`config.mk`:
```
export PLATFORM = ihp-sg13g2
export DESIGN_NAME = pipe_flow_ctrl
export DESIGN_NICKNAME = d
export VERILOG_FILES = /design/src/rtl/pipe_flow_ctrl.sv
export SDC_FILE = /design/constraint.sdc
export NUM_CORES = 1
export LEC_CHECK = 0
export BUFFER_PORTS_ARGS = -buffer_cell sg13g2_buf_2
export CORE_MARGIN = 17
export CORE_UTILIZATION = 52
export CTS_BUF_LIST = sg13g2_buf_16
export DETAILED_ROUTE_END_ITERATION = 12
export PLACE_DENSITY_LB_ADDON = 0.08
export SYNTH_ARGS = -nofsm -noshare
export SYNTH_HDL_FRONTEND = slang
export SYNTH_SLANG_ARGS = --single-unit
export TNS_END_PERCENT = 20
```
`constraint.sdc`:
```
create_clock -name clk -period 3.65 [get_ports clk]
set_input_delay 0.73 -clock clk [delete_from_list [all_inputs] [get_ports clk]]
set_output_delay 0.73 -clock clk [all_outputs]
set_load 0.1 [all_outputs]
```
`src/rtl/pipe_flow_ctrl.sv`:
```
// rtl/pipe_flow_ctrl.sv - per-stage stall/flush/halt arbitration, valid tracking and retire counting
// Optional perf counters for stall/flush cycles are built when PIPE_PERF_EN is defined.
module pipe_flow_ctrl #(
    parameter int STAGES = 5,
    parameter int CNT_W  = 32
) (
    input  logic              clk,
    input  logic              CLR,
    input  logic [STAGES-1:0] stall_req,
    input  logic [STAGES-1:0] flush_req,
    input  logic              halt_req,
    input  logic              GO,
    output logic [STAGES-1:0] stage_en,
    output logic [STAGES-1:0] bubble,
    output logic [STAGES-1:0] valid,
    output logic              halted,
    output logic [CNT_W-1:0]  retire_cnt,
    output logic [CNT_W-1:0]  stall_cnt,
    output logic [CNT_W-1:0]  flush_cnt
);

    typedef enum logic {
        ST_RUN  = 1'b0,
        ST_HALT = 1'b1
    } state_t;

    state_t            state;
    logic              go_q;
    logic              go_rise;
    logic              stall_any;
    logic              flush_any;
    int                stall_idx;
    int                flush_idx;
    logic              running;
    logic              halt_fire;
    logic              stall_win;
    logic              flush_win;
    logic              retire;
    logic [STAGES-1:0] valid_shift;
    logic [STAGES-1:0] valid_next;

    assign go_rise = GO & ~go_q;
    assign running = (state == ST_RUN);

    // Oldest (highest-numbered) valid requester of each kind decides the response.
    always_comb begin
        stall_any = 1'b0;
        flush_any = 1'b0;
        stall_idx = 0;
        flush_idx = 0;
        for (int i = 0; i < STAGES; i++) begin
            if (stall_req[i] && valid[i]) begin
                stall_any = 1'b1;
                stall_idx = i;
            end
            if (flush_req[i] && valid[i]) begin
                flush_any = 1'b1;
                flush_idx = i;
            end
        end
    end

    assign halt_fire = running && halt_req && valid[STAGES-1];
    assign stall_win = running && !halt_fire && stall_any &&
                       (!flush_any || (stall_idx >= flush_idx));
    assign flush_win = running && !halt_fire && flush_any && !stall_win;
    assign retire    = running && valid[STAGES-1];

    // Fetch always brings in a fresh instruction when it advances.
    assign valid_shift = {valid[STAGES-2:0], 1'b1};

    always_comb begin
        stage_en   = '0;
        bubble     = '0;
        valid_next = valid;
        if (running) begin
            if (halt_fire) begin
                // Freeze everything; the halting instruction retires out of writeback.
                valid_next[STAGES-1] = 1'b0;
            end else if (stall_win) begin
                for (int i = 0; i < STAGES; i++) begin
                    if (i <= stall_idx) begin
                        stage_en[i]   = 1'b0;
                        valid_next[i] = valid[i];
                    end else if (i == stall_idx + 1) begin
                        stage_en[i]   = 1'b1;
                        bubble[i]     = 1'b1;
                        valid_next[i] = 1'b0;
                    end else begin
                        stage_en[i]   = 1'b1;
                        valid_next[i] = valid_shift[i];
                    end
                end
            end else if (flush_win) begin
                stage_en = '1;
                for (int i = 0; i < STAGES; i++) begin
                    if (i >= 1 && i <= flush_idx) begin
                        bubble[i]     = 1'b1;
                        valid_next[i] = 1'b0;
                    end else begin
                        valid_next[i] = valid_shift[i];
                    end
                end
            end else begin
                stage_en   = '1;
                valid_next = valid_shift;
            end
        end
    end

    always_ff @(posedge clk) begin
        if (CLR) begin
            state      <= ST_RUN;
            halted     <= 1'b0;
            valid      <= {{(STAGES-1){1'b0}}, 1'b1};
            retire_cnt <= '0;
            go_q       <= 1'b0;
        end else begin
            go_q  <= GO;
            valid <= valid_next;
            if (retire) begin
                retire_cnt <= retire_cnt + CNT_W'(1);
            end
            case (state)
                ST_RUN: begin
                    if (halt_fire) begin
                        state  <= ST_HALT;
                        halted <= 1'b1;
                    end
                end
                ST_HALT: begin
                    if (go_rise) begin
                        state  <= ST_RUN;
                        halted <= 1'b0;
                    end
                end
                default: begin
                    state  <= ST_RUN;
                    halted <= 1'b0;
                end
            endcase
        end
    end

`ifdef PIPE_PERF_EN
    always_ff @(posedge clk) begin
        if (CLR) begin
            stall_cnt <= '0;
            flush_cnt <= '0;
        end else begin
            if (stall_win) begin
                stall_cnt <= stall_cnt + CNT_W'(1);
            end
            if (flush_win) begin
                flush_cnt <= flush_cnt + CNT_W'(1);
            end
        end
    end
`else
    assign stall_cnt = '0;
    assign flush_cnt = '0;
`endif

endmodule

```
---- Yosys cells after proc, flatten, opt, wreduce, memory -nomap -nowiden ----
Index checks and enable logic that the tools add are counted.
word-level totals
  bits in registers ....................... 40
  input port bits ......................... 14
  output and inout bits ................... 112
  logic and storage cells ................. 133
operators by class
  add/sub/neg operators ................... 2
  $lt $le $gt $ge ......................... 10
  eq/ne operators ......................... 11
  muxes and demuxes ....................... 68
  bitwise gates (word level) .............. 4
  reduce and logical (&&, ||, !) cells .... 29
operator list
  kind                     count
  $mux W32                 5
  $le A3 B32 Y1 const A    4
  $eq A3 B32 Y1 const A    2
  $le A2 B32 Y1 const A    2
  $le A4 B32 Y1 const A    2
  $mux W1                  51
  $mux W5                  7
  $add A32 B1 Y32 const B  1
  $add A32 B2 Y32 const B  1
  $eq A2 B32 Y1 const A    1
  $eq A4 B32 Y1 const A    1
  $ge A32 B32 Y1           1
  $le A1 B32 Y1 const A    1
  $logic_not A32 Y1        1
  $logic_and A1 B1 Y1      18
  $reduce_and A3 Y1        4
  $mux W4                  2
  $ne A2 B2 Y1 const B     4
  $ne A2 B1 Y1 const B     2
  $pmux W1 S2              2
  $reduce_and A2 Y1        2
  $logic_not A1 Y1         3
  $ne A3 B3 Y1 const B     1
  $not A1 Y1               3
  other kinds (3)          3

---- Depth between registers and ports, before layout ----
Gate-level depths: netlist of the first run.
  depth in word-level cells ............... 15
  depth in mapped cells ................... 8
  depth with buffers taken out ............ 6

---- Least setup slack after synthesis of the first run ----
Ideal clock, no wire load.
  kind .................................... input to output
  start point ............................. input stall_req[4]
  end point ............................... output stage_en[0]
  data arrival time ....................... 2.086 ns
  required time ........................... 2.920 ns
  setup slack ............................. 0.834 ns
  stages on the path ...................... 5
  buffers on the path ..................... 0
  path through ............................ o21ai_1 > nand2_1 > inv_1 > o21ai_1 > nor2_1
between the ends
  longest elaborated chain between the ends .. 8
  elaborated cells on any way between the ends .. 12
  those cells by class .................... order compare (2); mux (6); reduce/logical (4)
ends and longest elaborated chain
  element                RTL line  text
  start, declared        9         input logic [STAGES-1:0] stall_req,
  $logic_and A1 B1 Y1 *  52        if (stall_req[i] && valid[i]) begin
  $mux W32               52
  $ge A32 B32 Y1         65        (!flush_any || (stall_idx >= flush_idx));
  $logic_or A1 B1 Y1     65
  $logic_and A1 B1 Y1    64        assign stall_win = running && !halt_fire && stall_any &&
  $mux W5 *              80        end else if (stall_win) begin
  $mux W5 *              77        if (halt_fire) begin
  $mux W5 *              76        if (running) begin
  end, declared          13        output logic [STAGES-1:0] stage_en,
Every way passes the cells marked *; elsewhere a longest branch is shown, timed or not.

---- Final worst setup path of the first run ----
  start point ............................. input stall_req[3]
  end point ............................... output bubble[1]
between the ends
  longest elaborated chain between the ends .. 12
  elaborated cells on any way between the ends .. 20
  those cells by class .................... add/sub (1); order compare (2); eq/ne (1); mux (10); reduce/logical (6)
ends and longest elaborated chain
  element                                                                  RTL line  text
  $logic_and A1 B1 Y1 *                                                    52
  parallel branches: the longest is 8 deep, another holds $add A32 B2 Y32  --
  $mux W4 *                                                                80
  $mux W5 *                                                                77
  $mux W5 *                                                                76
  end, declared                                                            14        output logic [STAGES-1:0] bubble,
Every way passes the cells marked *.

==> results of run 1 <==
worst register-to-register path: stages (launching register included):
cell and delay (ns):
dfrbpq_1 0.19, buf_1 0.16, nand3b_1 0.24, nor3_2 0.22, nand4_1 0.34, buf_1 0.17, buf_1 0.14, nor3_1 0.15
mux2_1 0.19
path summary, 6_finish.rpt:
check,start,end,slack (ns)
worst max-delay path,stall_req[3],bubble[1],1.30
worst max register to register,valid[4]$_SDFFE_PP0P_,retire_cnt[31]$_SDFFE_PP0P_,1.74
worst min register to register,halted$_SDFFE_PP0P_,halted$_SDFFE_PP0P_,0.31
worst min-delay path,halted$_SDFFE_PP0P_,halted$_SDFFE_PP0P_,0.31
routing by layer:
metal	vias to the layer above	part of all wire	track usage
Metal2	853	0.54	0.181
Metal1	1103	-	-
Metal5	-	0	0
Metal4	0	0.0089	0
Metal3	26	0.45	0.116
area by class of cell:
type	count	share of cell area
sequential	39	0.343
multi-input combinational	184	0.327
tie	105	0.137
timing repair buffer	70	0.110
clock buffer	9	0.0732
inverter	10	0.00976
clock inverter	1	0.000976
cells in the mapped netlist:
cell      number
mux2_1         4
xor2_1        11
or2_1          4
and3_1         3
or3_1          9
nand4_1        8
nor3_2         1
nand3b_1       4
buf_2          3
nand2_1       22
a21oi_1       19
nand2b_1       3
and4_1         1
xnor2_1        8
nand3_1        9
a221oi_1       2
inv_1         10
tielo          1
and2_1         6
buf_4          1
tiehi          1
buf_8          1
a22oi_1        2
a21o_1         2
o21ai_1       15
nor3_1         5
dfrbpq_1      39
nor2b_1       10
nor4_1         3
buf_1         71
nor2_1        33
registers in the layout, summed over array words and instances (netlist names):
name	cells
go_q	1
valid	4
retire_cnt	32
state	1
halted	1
power by group through the flow:
| stage | logic, mW | clock network, mW | registers (mW) |
|---|---|---|---|
| floorplan | 0.202 | 0 | 0.599 |
| global placement | 0.217 | 0 | 0.590 |
| detailed placement | 0.217 | 0 | 0.590 |
| CTS | 0.218 | 0.500 | 0.586 |
| global route | 0.230 | 0.513 | 0.586 |
| finish | 0.222 | 0.490 | 0.586 |
per-stage QoR:
stage / setup slack, ns / total power, mW / area (um2) / util
detailed placement: 1.32 / 0.807 / 5160 / 0.651
CTS: 1.32 / 1.30 / 5580 / 0.703
finish: 1.30 / 1.30 / 5580 / 0.703
floorplan: 0.834 / 0.801 / 5130 / -
global route: 1.18 / 1.33 / 5580 / 0.703
global placement: 1.32 / 0.807 / 5160 / 0.651
cells by family after synthesis:
kind of cell,synth area share
AO/OA/AOI/OAI,0.0878
flip-flops,0.436
other,0.00331
multiplexers,0.0166
XOR/XNOR,0.0629
AND/OR/NAND/NOR,0.248
buffers and inverters,0.145
==> results.json, run 1 <==
{
  "status": "completed",
  "switching_share": 0.259,
  "gp_congestion": 0.516,
  "finalSetupViolations": 0,
  "drt_iter0_markers": 78,
  "final_max_slew_viol_count": 0,
  "cts_hold_buf": 0,
  "ant_nets": 0,
  "fin_crit_sh": 0.643,
  "avgSynthCellArea_um2": 14.1,
  "htree_levels": 3,
  "multiInputGateArea_um2": 1820,
  "whs_path_depth": 2,
  "final_hold_viol_count": 0,
  "drive_above_1_share": 0.163,
  "cp_num_cells": 7,
  "startpoint_type": "primary input",
  "start_util": 0.553,
  "crit_type": "in -> out",
  "placementRows": 23,
  "critPathBufInv": 2,
  "cts_tree": "built",
  "cts_sinks": 39,
  "setup_tns_ns": 0,
  "end_kind": "primary output",
  "io_pins": 126,
  "drv_fanout": 0,
  "required_ns": 2.92,
  "wl_metal3_mm": 3.82,
  "core_um2": 7930,
  "ys_warn_count": 1,
  "postCtsSetupRepairBufs": 0,
  "synth_top_cell_by_area": "dfrbpq_1",
  "die_w_um": 126,
  "grt_use_total": 0.0724,
  "clock_path_buffers": 2,
  "dpl.cell_count": 408,
  "slowest_stage": "buf_2",
  "drc": 0,
  "dr.pass1.iters": 4,
  "power_frac_comb": 0.171,
  "path_cells": "buf_2 -> a22oi_1 -> nand2b_1 -> a21oi_1 -> o21ai_1 -> nor2b_1 -> buf_2",
  "final_cell_mix": "tielo, buf_2, tiehi, dfrbpq_1, nor2_1",
  "globalRouteOverflowTotal": 0,
  "port_buffers": 58,
  "fmax_mhz": 426,
  "grt_first_pass_wirelength_mm": 13.0,
  "hpwlAfterDp_mm": 7.14,
  "cpPeakStageDelay_ns": 0.23,
  "antenna_cells": 0,
  "drv_cap": 0,
  "grt_max_degree": 9,
  "syn_inst": 311,
  "fin_skew_ns": 0.00175,
  "ys_seq_area_frac": 0.436,
  "grt_pass1_vias": 2076,
  "hold_ws_ns": 0.307,
  "cts_made_buffers": 9,
  "wl_metal2_mm": 4.64,
  "p_int_uw": 962,
  "r2r_cells": 8,
  "cts_root_buf": "buf_16",
  "die_area_um2": 15800,
  "via_per_inst": 4.74,
  "area.sequential_um2": 1910,
  "clk-insertion-delay-late_ns": 0.16,
  "rsz0062_at_grt": "no",
  "ys_seq_elements": 39,
  "p_per_area_nw_per_um2": 233,
  "final_nets": 433,
  "crit_top_cell": "buf_2",
  "tapCellCount": 0,
  "finalNonFillerCells": 418,
  "vdd_drop_max_v": 0.00314,
  "dr_wl_metal4_um": 76,
  "worst_pin_slew_ns": 0.318,
  "final_common_cell": "tielo",
  "yosysTopAreaCellShare": 0.436,
  "area_delta_synth_final_pct": 27.2,
  "dr_total_vias": 1982,
  "die_y_um": 126,
  "synth.distinct_cells": 31,
  "hold_path_class": "reg -> reg",
  "clkTransAtPathRegs_ns": 0.02,
  "wl_mm": 8.54,
  "cp_max_fo": 5,
  "wl_per_cell_um": 20.4,
  "pwr-share-clk": 0.378,
  "slew_headroom": 0.873,
  "cp.arrival_ns": 1.62,
  "antenna_found_initial": 0,
  "power_frac_seq": 0.451,
  "ys_top_cells_by_area": "dfrbpq_1, buf_1, nor2_1",
  "p_sw_uw": 336,
  "synth_area_um2": 4380,
  "leakage_nw": 174,
  "post_cts_resized": 0,
  "period_needed_ns": 2.35,
  "fillers": 397,
  "cp_top_family": "compound AO/OA/AOI/OAI gates"
}
No activity file was read; power rests on OpenSTA's default activity.
==> run 2: changes to the inputs <==
CORE_UTILIZATION = 44   (was 52)
clock period = 2 ns   (was 3.65 ns; I/O delays follow)
==> run 2 against run 1 <==
Against the previous run: hold slack got worse by 0.0025 ns; routed wire length about the same; power grew 83%; global-route usage fell by 0.93 points; critical path depth unchanged; clock power up 84%; combinational power is 83% higher; largest power group unchanged; design area increased by 0.26%; register-to-register slack worse by 1.4 ns.
==> results.json, run 2 (synthesized netlist as in run 1, its figures left out) <==
{
  "status": "completed",
  "wl_mm": 8.53,
  "cts_tree": "built",
  "slew_headroom": 0.901,
  "drt_iter0_markers": 77,
  "final_hold_viol_count": 0,
  "final_cell_mix": "tielo, buf_2, tiehi, dfrbpq_1, nor2_1",
  "p_per_area_nw_per_um2": 425,
  "grt_first_pass_wirelength_mm": 12.8,
  "htree_levels": 3,
  "grt_pass1_vias": 2049,
  "reg_top3": "retire_cnt: 32 flops, valid: 4 flops",
  "grt_max_degree": 9,
  "top_register": "retire_cnt",
  "final_cell_area_um2": 5590,
  "wl_per_cell_um": 20.4,
  "finalNonFillerCells": 419,
  "dr.pass1.iters": 4,
  "placed_cell_area_um2": 5180,
  "cts_made_buffers": 9,
  "rsz0062_at_grt": "no",
  "startpoint_type": "register",
  "drv_fanout": 0,
  "area_delta_synth_final_pct": 27.6,
  "period_needed_ns": 1.71,
  "post_cts_resized": 0,
  "die_w_um": 134,
  "whs_path_depth": 2,
  "drive_above_1_share": 0.167,
  "clk-insertion-delay-late_ns": 0.16,
  "dr_wl_metal4_um": 37,
  "drv_cap": 0,
  "io_pins": 126,
  "die_y_um": 134,
  "setup_ws_ns": 0.294,
  "largest_register_ffs": 32,
  "cts_hold_buf": 0,
  "fin_util": 0.595,
  "port_buffers": 58,
  "clock_path_buffers": 2,
  "gp_congestion": 0.542,
  "grt_use_total": 0.0630,
  "fillers": 532,
  "tapCellCount": 0,
  "crit_type": "reg -> out",
  "wl_metal3_mm": 4.00,
  "postCtsSetupRepairBufs": 0,
  "fin_crit_sh": 0.853,
  "fin_skew_ns": 0.00133,
  "hold_path_class": "reg -> reg",
  "final_common_cell": "tielo",
  "clkTransAtPathRegs_ns": 0.02,
  "end_kind": "primary output",
  "placementRows": 25,
  "highest_layer": "Metal4",
  "ant_nets": 0,
  "core_um2": 9390,
  "cp.arrival_ns": 1.31,
  "die_area_um2": 17900,
  "worst_pin_slew_ns": 0.249,
  "dr_total_vias": 1979,
  "finalSetupViolations": 0,
  "hpwlAfterDp_mm": 6.96,
  "start_util": 0.467,
  "dpl.cell_count": 409,
  "wl_metal2_mm": 4.50,
  "vdd_drop_max_v": 0.00273,
  "cts_sinks": 39,
  "globalRouteOverflowTotal": 0,
  "antenna_cells": 0,
  "r2r_cells": 7,
  "final_nets": 434,
  "required_ns": 1.60,
  "fmax_mhz": 586,
  "via_per_inst": 4.72,
  "place_ws_ns": 0.335,
  "cp_max_fo": 8,
  "drc": 0,
  "cts_root_buf": "buf_16",
  "final_max_slew_viol_count": 0,
  "antenna_found_initial": 0,
  "leakage_nw": 262
}
==> run 2: final cells by class <==
type | count | area, um2 | area share
tie cells | 105 | 762 | 0.136
clock inverters | 1 | 5.44 | 0.000974
inverters | 10 | 54.4 | 0.00974
multi-input cells | 184 | 1830 | 0.327
repair buffers | 71 | 621 | 0.111
clock buffers | 9 | 408 | 0.0730
flip-flops and latches | 39 | 1910 | 0.342
==> run 2: worst paths after layout <==
path | startpoint | end | slack (ns)
worst min register to register | halted$_SDFFE_PP0P_ | halted$_SDFFE_PP0P_ | 0.30
worst min-delay path | halted$_SDFFE_PP0P_ | halted$_SDFFE_PP0P_ | 0.30
worst max-delay path | valid[4]$_SDFFE_PP0P_ | bubble[1] | 0.29
worst max register to register | state$_SDFF_PP0_ | retire_cnt[31]$_SDFFE_PP0P_ | 0.39
==> run 2: worst max-delay path, cell delays in order (launching register included) <==
cell and delay (ns):
dfrbpq_1 0.19, buf_1 0.16, nand2_1 0.17, and3_1 0.14, a21oi_1 0.08, o21ai_1 0.12
nor2b_2 0.06, buf_2 0.22
==> run 2: power breakdown <==
| part | internal (mW) | total (mW) | switching (mW) |
|---|---|---|---|
| clock network | 0.654 | 0.902 | 0.248 |
| logic | 0.0378 | 0.406 | 0.368 |
| registers | 1.07 | 1.07 | 0.00424 |
==> run 2: per-stage QoR <==
stage | power, mW | setup TNS, ns | hold WS (ns)
final | 2.38 | 0 | 0.305
after CTS | 2.39 | 0 | 0.307
after detailed placement | 1.48 | 0 | 0.300
after global routing | 2.44 | 0 | 0.341
after global placement | 1.48 | 0 | 0.295
after floorplan | 1.46 | -0.0422 | 0.318
==> run 2: metal layers <==
layer   up-vias  GRT usage
Metal1     1106          -
Metal3       16      0.103
Metal2      857      0.155
Metal4        0          0
Metal5        -          0
